--- config.mk ---
export PLATFORM = ihp-sg13g2
export DESIGN_NAME = dbf_beam_sum_flat
export DESIGN_NICKNAME = d
export VERILOG_FILES = /design/src/rtl/dbf_beam_sum_if.sv /design/src/rtl/dbf_beam_sum.sv /design/src/flat_wrapper.sv
export SDC_FILE = /design/constraint.sdc
export NUM_CORES = 2
export LEC_CHECK = 0
export BUFFER_PORTS_ARGS = -buffer_cell sg13g2_buf_2
export CAP_MARGIN = 0
export CORE_UTILIZATION = 50
export DETAILED_ROUTE_END_ITERATION = 8
export PLACE_DENSITY = 0.7
export SLEW_MARGIN = 20
export SYNTH_ARGS = -nofsm -noshare
export SYNTH_HDL_FRONTEND = slang
export SYNTH_SLANG_ARGS = --single-unit
--- constraint.sdc ---
create_clock -name clk -period 7.66 [get_ports clk]
set_clock_uncertainty 0.15 [all_clocks]
set_input_delay 0 -clock clk [delete_from_list [all_inputs] [get_ports clk]]
set_output_delay 0 -clock clk [all_outputs]
set_load 0.02 [all_outputs]
--- src/rtl/dbf_beam_sum_if.sv ---
// Beam-combiner port bundle: per-channel weighted I/Q in, framed beam sample stream out.
// Streaming is valid-only: a sample transfers on every cycle its valid is 1; there is no ready/backpressure.
interface dbf_beam_sum_if #(
    parameter int NCH   = 8,
    parameter int IN_W  = 32,
    parameter int OUT_W = 16
);
    logic [NCH*IN_W-1:0]     din_i;
    logic [NCH*IN_W-1:0]     din_q;
    logic                    din_valid;
    logic                    frame_start;
    logic [NCH-1:0]          ch_mask;
    logic                    clr_sat;
    logic signed [OUT_W-1:0] dout_i;
    logic signed [OUT_W-1:0] dout_q;
    logic                    dout_valid;
    logic                    dout_last;
    logic                    sat_flag;

    modport master (
        output din_i, din_q, din_valid, frame_start, ch_mask, clr_sat,
        input  dout_i, dout_q, dout_valid, dout_last, sat_flag
    );

    modport slave (
        input  din_i, din_q, din_valid, frame_start, ch_mask, clr_sat,
        output dout_i, dout_q, dout_valid, dout_last, sat_flag
    );
endinterface

--- src/rtl/dbf_beam_sum.sv ---
// Beam combiner: masked input register, pipelined adder tree, shift + saturate, frame counter.
// Optional build macro DBF_SUM_ROUND_EN selects round-half-up before the shift instead of truncation.
module dbf_beam_sum #(
    parameter int NCH       = 8,
    parameter int IN_W      = 32,
    parameter int OUT_W     = 16,
    parameter int SHIFT     = 16,
    parameter int FRAME_LEN = 1024
) (
    input  logic             clk,
    input  logic             rst_n,
    dbf_beam_sum_if.slave    bus
);
    localparam int LV = $clog2(NCH);
    localparam int SW = IN_W + LV;
    localparam int RW = SW + 1;
    localparam int CW = $clog2(FRAME_LEN + 1);
    localparam logic signed [RW-1:0] SAT_MAX = RW'((64'sd1 <<< (OUT_W - 1)) - 64'sd1);
    localparam logic signed [RW-1:0] SAT_MIN = ~SAT_MAX;
`ifdef DBF_SUM_ROUND_EN
    localparam logic signed [RW-1:0] HALF = RW'(64'sd1 <<< (SHIFT - 1));
`endif

    // Valid and frame-start tags ride one bit per pipeline level alongside the data.
    logic [LV:0] vld_sr;
    logic [LV:0] fs_sr;

    always_ff @(posedge clk or negedge rst_n) begin
        if (!rst_n) begin
            vld_sr <= '0;
            fs_sr  <= '0;
        end else begin
            vld_sr <= {vld_sr[LV-1:0], bus.din_valid};
            fs_sr  <= {fs_sr[LV-1:0], bus.din_valid & bus.frame_start};
        end
    end

    for (genvar l = 0; l <= LV; l++) begin : g_lvl
        localparam int N = NCH >> l;
        localparam int W = IN_W + l;
        logic signed [W-1:0] acc_i [N];
        logic signed [W-1:0] acc_q [N];

        if (l == 0) begin : g_in
            // Mask is applied in the same register as the sample, so it can change per sample.
            always_ff @(posedge clk or negedge rst_n) begin
                if (!rst_n) begin
                    for (int k = 0; k < N; k++) begin
                        acc_i[k] <= '0;
                        acc_q[k] <= '0;
                    end
                end else begin
                    for (int k = 0; k < N; k++) begin
                        acc_i[k] <= bus.ch_mask[k] ? bus.din_i[k*IN_W +: IN_W] : '0;
                        acc_q[k] <= bus.ch_mask[k] ? bus.din_q[k*IN_W +: IN_W] : '0;
                    end
                end
            end
        end else begin : g_add
            // One extra bit per level makes overflow inside the tree impossible.
            always_ff @(posedge clk or negedge rst_n) begin
                if (!rst_n) begin
                    for (int k = 0; k < N; k++) begin
                        acc_i[k] <= '0;
                        acc_q[k] <= '0;
                    end
                end else begin
                    for (int k = 0; k < N; k++) begin
                        acc_i[k] <= W'(g_lvl[l-1].acc_i[2*k]) + W'(g_lvl[l-1].acc_i[2*k+1]);
                        acc_q[k] <= W'(g_lvl[l-1].acc_q[2*k]) + W'(g_lvl[l-1].acc_q[2*k+1]);
                    end
                end
            end
        end
    end

    logic signed [SW-1:0] sum_i;
    logic signed [SW-1:0] sum_q;
    assign sum_i = g_lvl[LV].acc_i[0];
    assign sum_q = g_lvl[LV].acc_q[0];

    // Returns {saturated, value}.
    function automatic logic [OUT_W:0] scale_sat(input logic signed [SW-1:0] sum);
        logic signed [RW-1:0] ext;
        logic signed [RW-1:0] sh;
        ext = RW'(sum);
`ifdef DBF_SUM_ROUND_EN
        ext = ext + HALF;
`endif
        sh = ext >>> SHIFT;
        if (sh > SAT_MAX)      scale_sat = {1'b1, SAT_MAX[OUT_W-1:0]};
        else if (sh < SAT_MIN) scale_sat = {1'b1, SAT_MIN[OUT_W-1:0]};
        else                   scale_sat = {1'b0, sh[OUT_W-1:0]};
    endfunction

    logic [OUT_W:0] res_i;
    logic [OUT_W:0] res_q;
    logic [CW-1:0]  cnt;
    logic [CW-1:0]  cnt_inc;
    logic [CW-1:0]  cnt_nxt;
    logic           last_nxt;

    always_comb begin
        res_i    = scale_sat(sum_i);
        res_q    = scale_sat(sum_q);
        cnt_inc  = fs_sr[LV] ? CW'(1) : cnt + CW'(1);
        last_nxt = vld_sr[LV] && (cnt_inc == CW'(FRAME_LEN));
        cnt_nxt  = cnt;
        if (vld_sr[LV]) cnt_nxt = last_nxt ? '0 : cnt_inc;
    end

    always_ff @(posedge clk or negedge rst_n) begin
        if (!rst_n) begin
            bus.dout_i     <= '0;
            bus.dout_q     <= '0;
            bus.dout_valid <= 1'b0;
            bus.dout_last  <= 1'b0;
            bus.sat_flag   <= 1'b0;
            cnt            <= '0;
        end else begin
            bus.dout_valid <= vld_sr[LV];
            bus.dout_last  <= last_nxt;
            cnt            <= cnt_nxt;
            if (vld_sr[LV]) begin
                bus.dout_i <= res_i[OUT_W-1:0];
                bus.dout_q <= res_q[OUT_W-1:0];
            end
            // A saturating output beats a simultaneous clear.
            if (vld_sr[LV] && (res_i[OUT_W] || res_q[OUT_W])) bus.sat_flag <= 1'b1;
            else if (bus.clr_sat)                               bus.sat_flag <= 1'b0;
        end
    end
endmodule
--- src/flat_wrapper.sv ---
// flat-port wrapper written by rule: the top's interface ports become plain ports
module dbf_beam_sum_flat 
#(
    parameter int NCH       = 8,
    parameter int IN_W      = 32,
    parameter int OUT_W     = 16,
    parameter int SHIFT     = 16,
    parameter int FRAME_LEN = 1024
)
  (clk, rst_n, bus_din_i, bus_din_q, bus_din_valid, bus_frame_start, bus_ch_mask, bus_clr_sat, bus_dout_i, bus_dout_q, bus_dout_valid, bus_dout_last, bus_sat_flag);
  dbf_beam_sum_if #(.NCH(NCH), .IN_W(IN_W), .OUT_W(OUT_W)) bus_i ();
  input  logic clk;
  input  logic rst_n;
  input wire logic [$bits(bus_i.din_i)-1:0] bus_din_i;
  input wire logic [$bits(bus_i.din_q)-1:0] bus_din_q;
  input wire logic [$bits(bus_i.din_valid)-1:0] bus_din_valid;
  input wire logic [$bits(bus_i.frame_start)-1:0] bus_frame_start;
  input wire logic [$bits(bus_i.ch_mask)-1:0] bus_ch_mask;
  input wire logic [$bits(bus_i.clr_sat)-1:0] bus_clr_sat;
  output wire logic [$bits(bus_i.dout_i)-1:0] bus_dout_i;
  output wire logic [$bits(bus_i.dout_q)-1:0] bus_dout_q;
  output wire logic [$bits(bus_i.dout_valid)-1:0] bus_dout_valid;
  output wire logic [$bits(bus_i.dout_last)-1:0] bus_dout_last;
  output wire logic [$bits(bus_i.sat_flag)-1:0] bus_sat_flag;
  assign bus_i.din_i = bus_din_i;
  assign bus_i.din_q = bus_din_q;
  assign bus_i.din_valid = bus_din_valid;
  assign bus_i.frame_start = bus_frame_start;
  assign bus_i.ch_mask = bus_ch_mask;
  assign bus_i.clr_sat = bus_clr_sat;
  assign bus_dout_i = bus_i.dout_i;
  assign bus_dout_q = bus_i.dout_q;
  assign bus_dout_valid = bus_i.dout_valid;
  assign bus_dout_last = bus_i.dout_last;
  assign bus_sat_flag = bus_i.sat_flag;
  dbf_beam_sum #(.NCH(NCH), .IN_W(IN_W), .OUT_W(OUT_W), .SHIFT(SHIFT), .FRAME_LEN(FRAME_LEN)) u_core (.clk(clk), .rst_n(rst_n), .bus(bus_i));
endmodule
--- ihp-sg13g2_excerpts/config.mk ---
# Some lines of ihp-sg13g2/config.mk
# A value set with ?= is a default, which the design's own settings replace.
export DONT_USE_CELLS += \
sg13g2_lgcp_1 \
sg13g2_sighold \
sg13g2_slgcp_1 \
sg13g2_dfrbp_2
export MIN_ROUTING_LAYER    ?= Metal2
export MAX_ROUTING_LAYER    ?= Metal5
--- ihp-sg13g2_excerpts/tech.lef ---
# Some lines of ihp-sg13g2/lef/sg13g2_tech.lef
LAYER Metal1
  TYPE ROUTING ;
  DIRECTION HORIZONTAL ;
  PITCH 0.42 ;
  WIDTH 0.16 ;
END Metal1
LAYER Metal2
  TYPE ROUTING ;
  DIRECTION VERTICAL ;
  PITCH 0.48 ;
  WIDTH 0.20 ;
END Metal2
LAYER Metal3
  TYPE ROUTING ;
  DIRECTION HORIZONTAL ;
  PITCH 0.42 ;
  WIDTH 0.20 ;
END Metal3
LAYER Metal4
  TYPE ROUTING ;
  DIRECTION VERTICAL ;
  PITCH 0.48 ;
  WIDTH 0.20 ;
END Metal4
LAYER Metal5
  TYPE ROUTING ;
  DIRECTION HORIZONTAL ;
  PITCH 0.42 ;
  WIDTH 0.20 ;
END Metal5
# Some lines of ihp-sg13g2/lef/sg13g2_stdcell.lef
SITE CoreSite
  CLASS CORE ;
  SIZE 0.48 BY 3.78 ;
END CoreSite
--- ihp-sg13g2_excerpts/setRC.tcl ---
# Some lines of ihp-sg13g2/setRC.tcl
# Resistance in kohm and capacitance in pF, per um of wire. Final timing uses extracted values instead.
set_layer_rc -layer Metal2 -resistance 2.53519E-03 -capacitance 1.69121E-04
set_layer_rc -layer Metal3 -resistance 1.54329E-03 -capacitance 1.82832E-04
set_layer_rc -layer Metal4 -resistance 6.31424E-04 -capacitance 1.66454E-04
set_layer_rc -layer Metal5 -resistance 6.84051E-04 -capacitance 8.57431E-05
set_wire_rc -signal -resistance 2.07259E-03 -capacitance 1.73072E-04
set_wire_rc -clock -resistance 2.48603E-03 -capacitance 1.44812E-04
--- ihp-sg13g2_excerpts/cells.lib ---
/* Parts of the Liberty data used for synthesis and timing (excerpt, values as in the source). It
   holds, for a selection of cell families, the type with the most total area after synthesis. Some
   cells of the worst setup path after layout are included. Some of that path's arcs have their
   delay table, in full. Where several tables fit an arc's edges, the slowest sets its delay; tables
   that set no delay on this path are left out. Other cells, attributes and tables are omitted. */
/* ihp-sg13g2/lib/sg13g2_stdcell_typ_1p20V_25C.lib */
library (sg13g2_stdcell_typ_1p20V_25C) {
  delay_model : table_lookup;
  capacitive_load_unit (1,pf);
  leakage_power_unit : "1pW";
  time_unit : "1ns";
  voltage_unit : "1V";
  nom_temperature : 25;
  nom_voltage : 1.2;
  operating_conditions (sg13g2_stdcell_typ_1p20V_25C) {
    process : 1;
    temperature : 25;
    voltage : 1.2;
  }
  lu_table_template (TIMING_DELAY_7x7ds1) {
    variable_1 : input_net_transition;
    variable_2 : total_output_net_capacitance;
  }
  cell (sg13g2_a221oi_1) {
    area : 14.5152;
    pin (Y) {
      direction : "output";
      function : "!((A1*A2)+(B1*B2)+C1)";
      timing () {
        related_pin : "A2";
        timing_sense : negative_unate;
        timing_type : combinational;
        when : "(A1 * B1 * !B2 * !C1)";
        cell_rise (TIMING_DELAY_7x7ds1) {
          index_1 ("0.0186, 0.0966, 0.174, 0.3294, 0.6408, 1.263, 2.5074");
          index_2 ("0.001, 0.0234, 0.039, 0.0648, 0.108, 0.18, 0.3");
          values ( \
            "0.118621, 0.318279, 0.455509, 0.682144, 1.06126, 1.69295, 2.74547", \
            "0.148888, 0.349803, 0.48724, 0.714417, 1.09371, 1.72585, 2.77782", \
            "0.16945, 0.373222, 0.510878, 0.738071, 1.11769, 1.74922, 2.80309", \
            "0.200227, 0.415539, 0.554807, 0.782205, 1.16219, 1.79458, 2.84683", \
            "0.241427, 0.486626, 0.633852, 0.867223, 1.24912, 1.88153, 2.93511", \
            "0.2868, 0.592015, 0.759565, 1.01333, 1.41199, 2.05194, 3.10514", \
            "0.339234, 0.742133, 0.949066, 1.24206, 1.68704, 2.36914, 3.44898" \
          );
        }
      }
    }
    pin (A1) {
      direction : "input";
      capacitance : 0.00296655;
    }
    pin (A2) {
      direction : "input";
      capacitance : 0.00300247;
    }
    pin (B1) {
      direction : "input";
      capacitance : 0.00292453;
    }
    pin (B2) {
      direction : "input";
      capacitance : 0.00302059;
    }
    pin (C1) {
      direction : "input";
      capacitance : 0.0028559;
    }
  }
  cell (sg13g2_and2_1) {
    area : 9.072;
    cell_leakage_power : 137.61;
    pin (X) {
      direction : "output";
      function : "(A*B)";
    }
    pin (A) {
      direction : "input";
      capacitance : 0.00254256;
    }
    pin (B) {
      direction : "input";
      capacitance : 0.00253612;
    }
  }
  cell (sg13g2_buf_1) {
    area : 7.2576;
    cell_leakage_power : 110.317;
    pin (X) {
      direction : "output";
      function : "A";
    }
    pin (A) {
      direction : "input";
      capacitance : 0.00226339;
    }
  }
  cell (sg13g2_dfrbpq_1) {
    area : 48.9888;
    cell_leakage_power : 510.516;
    pin (Q) {
      direction : "output";
      function : "IQ";
    }
    pin (CLK) {
      direction : "input";
      capacitance : 0.00276968;
    }
    pin (D) {
      direction : "input";
      capacitance : 0.00141962;
    }
    pin (RESET_B) {
      direction : "input";
      capacitance : 0.00508666;
    }
    ff (IQ,IQN) {
      clear : "RESET_B'";
      clocked_on : "CLK";
      next_state : "D";
    }
  }
  cell (sg13g2_o21ai_1) {
    area : 9.072;
    pin (Y) {
      direction : "output";
      function : "!((A1+A2)*B1)";
      timing () {
        related_pin : "A1";
        timing_sense : negative_unate;
        timing_type : combinational;
        cell_fall (TIMING_DELAY_7x7ds1) {
          index_1 ("0.0186, 0.0966, 0.174, 0.3294, 0.6408, 1.263, 2.5074");
          index_2 ("0.001, 0.0234, 0.039, 0.0648, 0.108, 0.18, 0.3");
          values ( \
            "0.0463427, 0.141384, 0.206096, 0.312835, 0.491527, 0.788969, 1.28459", \
            "0.0732122, 0.176555, 0.241735, 0.348663, 0.527427, 0.824863, 1.32033", \
            "0.089886, 0.206298, 0.274053, 0.382101, 0.560917, 0.858647, 1.35448", \
            "0.11147, 0.254549, 0.329951, 0.444608, 0.626838, 0.925009, 1.42063", \
            "0.137592, 0.328458, 0.419869, 0.550991, 0.749079, 1.05726, 1.55546", \
            "0.166737, 0.433131, 0.552685, 0.716619, 0.949946, 1.29328, 1.81636", \
            "0.199399, 0.565233, 0.732938, 0.954609, 1.25187, 1.66783, 2.264" \
          );
        }
      }
    }
    pin (A1) {
      direction : "input";
      capacitance : 0.00337155;
    }
    pin (A2) {
      direction : "input";
      capacitance : 0.0033406;
    }
    pin (B1) {
      direction : "input";
      capacitance : 0.00320963;
    }
  }
  cell (sg13g2_xnor2_1) {
    area : 14.5152;
    cell_leakage_power : 194.767;
    pin (Y) {
      direction : "output";
      function : "!(A^B)";
      timing () {
        related_pin : "B";
        timing_sense : positive_unate;
        timing_type : combinational;
        when : "A";
        cell_fall (TIMING_DELAY_7x7ds1) {
          index_1 ("0.0186, 0.0966, 0.174, 0.3294, 0.6408, 1.263, 2.5074");
          index_2 ("0.001, 0.0234, 0.039, 0.0648, 0.108, 0.18, 0.3");
          values ( \
            "0.0719399, 0.16319, 0.226812, 0.332832, 0.510714, 0.807499, 1.30246", \
            "0.103958, 0.197621, 0.261463, 0.36738, 0.544958, 0.841922, 1.3369", \
            "0.124748, 0.219568, 0.283388, 0.389361, 0.566959, 0.863857, 1.35867", \
            "0.154555, 0.252014, 0.315671, 0.421833, 0.598694, 0.895938, 1.39053", \
            "0.19492, 0.296388, 0.360298, 0.466335, 0.643191, 0.939194, 1.43381", \
            "0.244924, 0.354675, 0.419307, 0.524735, 0.701758, 0.997893, 1.49123", \
            "0.304219, 0.432399, 0.497355, 0.60497, 0.782212, 1.07803, 1.5721" \
          );
        }
      }
    }
    pin (A) {
      direction : "input";
      capacitance : 0.00562179;
    }
    pin (B) {
      direction : "input";
      capacitance : 0.00508831;
    }
  }
}
* The excerpt's cells in the synthesized netlist
** Cells by type
- dfrbpq_1 :: number 1004, area 49184.8 um^2
- xnor2_1 :: number 602, area 8738.2 um^2
- and2_1 :: number 609, area 5524.8 um^2
- buf_1 :: number 665, area 4826.3 um^2
- o21ai_1 :: number 394, area 3574.4 um^2
- a221oi_1 :: number 87, area 1262.8 um^2
- types not in the excerpt (30) :: number 2200, area 20511.6 um^2
- total :: number 5561, area 93622.9 um^2

* Cell delays on the worst setup path of the routed design
Extracted parasitics: loads include the wires, and delays are computed at the effective capacitance, not at the whole load.
** Start of the path
- Path kind :: reg-to-reg
- Launch clock arrival :: 0.4047 ns
** Arc by arc
- dfrbpq_1 :: timing arc CLK to Q, edges rise to fall, input wire delay 0.0000 ns, input transition 0.0234 ns, fanout 3, load capacitance 0.0197 pF, arc delay 0.2021 ns, output arrival 0.6068 ns
- a22oi_1 :: timing arc A1 to Y, edges fall to rise, input wire delay 0.0003 ns, input transition 0.0682 ns, fanout 2, load capacitance 0.0101 pF, arc delay 0.1265 ns, output arrival 0.7336 ns
- nor3_1 :: timing arc B to Y, edges rise to fall, input wire delay 0.0001 ns, input transition 0.1230 ns, fanout 2, load capacitance 0.0094 pF, arc delay 0.0888 ns, output arrival 0.8225 ns
- a221oi_1 :: timing arc C1 to Y, edges fall to rise, input wire delay 0.0001 ns, input transition 0.0577 ns, fanout 1, load capacitance 0.0051 pF, arc delay 0.1062 ns, output arrival 0.9288 ns
- o21ai_1 :: timing arc A1 to Y, edges rise to fall, input wire delay 0.0000 ns, input transition 0.1323 ns, fanout 3, load capacitance 0.0244 pF, arc delay 0.1943 ns, output arrival 1.1232 ns
- o21ai_1 :: timing arc A2 to Y, edges fall to rise, input wire delay 0.0006 ns, input transition 0.1615 ns, fanout 3, load capacitance 0.0130 pF, arc delay 0.1992 ns, output arrival 1.3230 ns
- nand3_1 :: timing arc C to Y, edges rise to fall, input wire delay 0.0002 ns, input transition 0.1714 ns, fanout 2, load capacitance 0.0079 pF, arc delay 0.1454 ns, output arrival 1.4685 ns
- a221oi_1 :: timing arc A2 to Y, edges fall to rise, input wire delay 0.0001 ns, input transition 0.0957 ns, fanout 5, load capacitance 0.0370 pF, arc delay 0.4679 ns, output arrival 1.9365 ns
- nor3_1 :: timing arc A to Y, edges rise to fall, input wire delay 0.0017 ns, input transition 0.5090 ns, fanout 2, load capacitance 0.0090 pF, arc delay 0.1729 ns, output arrival 2.1112 ns
- nor4_1 :: timing arc B to Y, edges fall to rise, input wire delay 0.0001 ns, input transition 0.1228 ns, fanout 2, load capacitance 0.0089 pF, arc delay 0.2366 ns, output arrival 2.3478 ns
- o21ai_1 :: timing arc A1 to Y, edges rise to fall, input wire delay 0.0001 ns, input transition 0.2067 ns, fanout 2, load capacitance 0.0087 pF, arc delay 0.1365 ns, output arrival 2.4844 ns
- a221oi_1 :: timing arc A1 to Y, edges fall to rise, input wire delay 0.0001 ns, input transition 0.0875 ns, fanout 4, load capacitance 0.0402 pF, arc delay 0.4816 ns, output arrival 2.9660 ns
- o21ai_1 :: timing arc B1 to Y, edges rise to fall, input wire delay 0.0019 ns, input transition 0.5483 ns, fanout 1, load capacitance 0.0062 pF, arc delay 0.1385 ns, output arrival 3.1064 ns
- and2_1 :: timing arc A to X, edges fall to fall, input wire delay 0.0001 ns, input transition 0.1188 ns, fanout 5, load capacitance 0.0420 pF, arc delay 0.1947 ns, output arrival 3.3012 ns
- a21o_1 :: timing arc A2 to X, edges fall to fall, input wire delay 0.0010 ns, input transition 0.1354 ns, fanout 1, load capacitance 0.0073 pF, arc delay 0.1613 ns, output arrival 3.4634 ns
- o21ai_1 :: timing arc B1 to Y, edges fall to rise, input wire delay 0.0001 ns, input transition 0.0398 ns, fanout 2, load capacitance 0.0151 pF, arc delay 0.0850 ns, output arrival 3.5485 ns
- o21ai_1 :: timing arc A1 to Y, edges rise to fall, input wire delay 0.0001 ns, input transition 0.1874 ns, fanout 2, load capacitance 0.0135 pF, arc delay 0.1577 ns, output arrival 3.7063 ns
- a21o_1 :: timing arc A2 to X, edges fall to fall, input wire delay 0.0001 ns, input transition 0.1110 ns, fanout 1, load capacitance 0.0088 pF, arc delay 0.1585 ns, output arrival 3.8649 ns
- xnor2_1 :: timing arc B to Y, edges fall to fall, input wire delay 0.0001 ns, input transition 0.0436 ns, fanout 1, load capacitance 0.0076 pF, arc delay 0.1091 ns, output arrival 3.9742 ns
** At the end point
- Arrival :: 3.9743 ns
- Required time :: 7.7902 ns
- Setup slack :: 3.8159 ns

==> results.sh <==
export IMPL_port_buffers=559
export IMPL_slowest_stage="a221oi_1"
export IMPL_hpwl_mm=134
export IMPL_post_cts_resized=0
export IMPL_max_cap_violations=0
export IMPL_area_growth_syn_to_layout_pct=32.2
export IMPL_setup_ws_ps=3820
export IMPL_violations="fanout limit"
export IMPL_final_cell_mix="1,250 x dlygate4sd3_1, 1,004 x dfrbpq_1, 609 x and2_1"
export IMPL_wl_metal4_mm=21.3
export IMPL_die_h_um=468
export IMPL_drv_fanout=2
export IMPL_clkTransAtPathRegs_ps=30
export IMPL_viasPerCell=6.33
export IMPL_first_pass_iters=5
export IMPL_crit_path_end_kind="flop"
export IMPL_synthesis_area_mm2=0.0936
export IMPL_start_util_pct=50.3
export IMPL_final_nets=7625
export IMPL_die_area_mm2=0.219
export IMPL_well_tap_count=0
export IMPL_ir_worst_vdd_uv=3050
export IMPL_cp_top_family="compound AO/OA/AOI/OAI gates"
export IMPL_critPathKind="reg -> reg"
export IMPL_wl_metal3_mm=84.1
export IMPL_die_w_um=468
export IMPL_path_cells="a22oi_1, nor3_1, a221oi_1, o21ai_1, o21ai_1, nand3_1, a221oi_1, nor3_1, nor4_1, o21ai_1, a221oi_1, o21ai_1, and2_1, a21o_1, o21ai_1, o21ai_1, a21o_1, xnor2_1"
export IMPL_synth_seq_area_share_pct=52.5
export IMPL_grt_pass1_wl_mm=328
export IMPL_tns_ps=0
export IMPL_drive_gt1_share_pct=10.5
export IMPL_rows=114
export IMPL_synth_avg_cell_area_um2=16.8
export IMPL_synth_largest_area_cell="dfrbpq_1"
export IMPL_power_leakage_uw=5.19
export IMPL_cts_root_buf="buf_16"
export IMPL_antenna_found_initial=5
export IMPL_synth_cell_types=36
export IMPL_final_common_cell="dlygate4sd3_1"
export IMPL_critPathLaunchType="flop"
export IMPL_dr_first_iter_drc_count=3524
export IMPL_rsz0062_at_grt="false"
export IMPL_overflow=0
export IMPL_cts_tree="done"
export IMPL_grt_pass1_vias=43291
export IMPL_finalWirelength_mm=228
export IMPL_status="finished, violations left"
export IMPL_max_freq_mhz=260
export IMPL_crit_fanout=5
export IMPL_wire_per_inst_um=32.1
export IMPL_arrival_ps=3970
export IMPL_grt_max_degree=17
export IMPL_critPathBufInv=0
export IMPL_p_per_area_mw_per_mm2=133
export IMPL_synth_nets=6086
export IMPL_ant_nets=0
export IMPL_preCtsSetupSlack_ps=3980
export IMPL_cts_buffer_depth=4
export IMPL_r2r_slack_ps=3820
export IMPL_synth_seq_cells=1004
export IMPL_finalHoldViolCount=0
export IMPL_io_pins=560
export IMPL_clk_latency_ps=410
export IMPL_setup_violations=0
export IMPL_fin_crit_sh_pct=50.2
export IMPL_synth_top_area_share_pct=52.5
export IMPL_cts_max_level=5
export IMPL_crit_top_cell="o21ai_1"
export IMPL_vias=44981
export IMPL_slew_headroom_pct=76.1
export IMPL_fin_area_mm2=0.124
export IMPL_hold_class="reg -> reg"
export IMPL_ys_warn_count=1
export IMPL_required_ps=7790
export IMPL_post_route_drc_count=0
export IMPL_gp_congestion=0.556
export IMPL_highest_layer="Metal5"
export IMPL_grt_usage_pct=12.8
export IMPL_drv_slew=0
export IMPL_cts_sinks=1004
export IMPL_slowest_delay_ps=480
export IMPL_synthTopCellsByArea="dfrbpq_1 53%, xnor2_1 9.3%, and2_1 5.9%, buf_1 5.2%, o21ai_1 3.8%"
export IMPL_fin_crit_ps=3840
export IMPL_core_area_mm2=0.186
export IMPL_syn_inst=5561
export IMPL_wl_metal2_mm=122
export IMPL_tightest_slew_ps=599
export IMPL_cts_buffers=175
export IMPL_fin_util_pct=66.5
export IMPL_place_area_mm2=0.0953
[layer usage]
| layer | vias to the layer above | global-route usage, % |
|---|---|---|
| Metal1 | 21716 | - |
| Metal2 | 20888 | 33.7 |
| Metal3 | 2347 | 17.0 |
| Metal4 | 30 | 2.35 |
| Metal5 | - | 0 |
[cells in the mapped netlist]
cell / number
or4_1: 12
xnor2_1: 602
nor4_2: 3
nor2_1: 379
or2_1: 106
or3_2: 1
xor2_1: 232
or3_1: 32
a221oi_1: 87
a21oi_2: 1
buf_8: 4
buf_4: 1
o21ai_1: 394
inv_1: 204
a21oi_1: 294
nand2b_1: 45
a21o_1: 132
dfrbpq_1: 1004
and2_1: 609
nand3_1: 105
a22oi_1: 53
or4_2: 1
nor2b_1: 39
nand4_1: 38
and4_1: 11
buf_2: 27
nor3_2: 1
nand3b_1: 10
nor3_1: 94
or2_2: 1
nand2_1: 298
buf_1: 665
nor4_1: 41
nor2_2: 1
and3_1: 32
mux2_1: 2
[flip-flops by register name (all words and copies together), names as in the netlist]
| register | cells |
|---|---|
| u_core.vld_sr | 4 |
| u_core.bus.sat_flag | 1 |
| u_core.cnt | 11 |
| u_core.fs_sr | 4 |
| u_core.g_lvl.acc_i | 475 |
| u_core.bus.dout_valid | 1 |
| u_core.g_lvl.acc_q | 475 |
| u_core.bus.dout_last | 1 |
| u_core.bus.dout_q | 16 |
| u_core.bus.dout_i | 16 |
[path summary, 6_finish.rpt]
path	endpoint	from	depth (start not counted)
max in group asynchronous	u_core.g_lvl[0].acc_q[4]	rst_n	10
max reg2reg	u_core.g_lvl[1].acc_q[92]	u_core.g_lvl[0].acc_q[129]	18
min	u_core.vld_sr[2]	u_core.vld_sr[1]	0
max	u_core.g_lvl[1].acc_q[92]	u_core.g_lvl[0].acc_q[129]	18
min reg2reg	u_core.vld_sr[2]	u_core.vld_sr[1]	0
min in group asynchronous	u_core.g_lvl[0].acc_i[190]	rst_n	3
[where the power goes]
part / switching [uW] / internal [uW] / total [uW]
registers: 515 / 8210 / 8720
logic: 1340 / 1400 / 2740
clock network: 1680 / 3360 / 5050
[worst register-to-register path: cells and delay by family, from the launching register on]
family          cells  stage delay (ps)
compound gates     12             2430
simple gates        5              840
flops               1              200
xor+xnor            1              110
[logic make-up (layout without fill, tap and decap cells)]
kind of cell	after synthesis	in the layout	share of synthesized area, %
simple gates	1859	1859	17.3
flops	1004	1004	52.5
compound gates	961	961	10.4
buf+inv	901	2441	6.72
xor+xnor	834	834	12.9
mux	2	2	0.0388
other cells	0	2	0
[cell type report]
type / instances / area, um^2
Inverter: 204 / 1110
Sequential cell: 1004 / 49200
Antenna cell: 2 / 10.9
Clock inverter: 1 / 10.9
Timing Repair Buffer: 2059 / 27300
Multi-Input combinational cell: 3656 / 38100
Clock buffer: 177 / 8030
Fill cell: 7822 / 62400
[per-stage QoR]
stage,hold WS (ps),power (uW),std cells
5_1_grt,-1.94,17100,7102
3_5_place_dp,-52.9,11000,5673
3_3_place_gp,-53.3,10900,5673
2_1_floorplan,-118,10400,5561
6_report,39.3,16500,7103
4_1_cts,-458,16400,7023
[what timing repair did]
item                       CTS  global route
setup buffers                0             0
hold endpoints to repair   538            72
hold buffers              1172            78
Note: power is estimated with default switching activity, not from simulation.
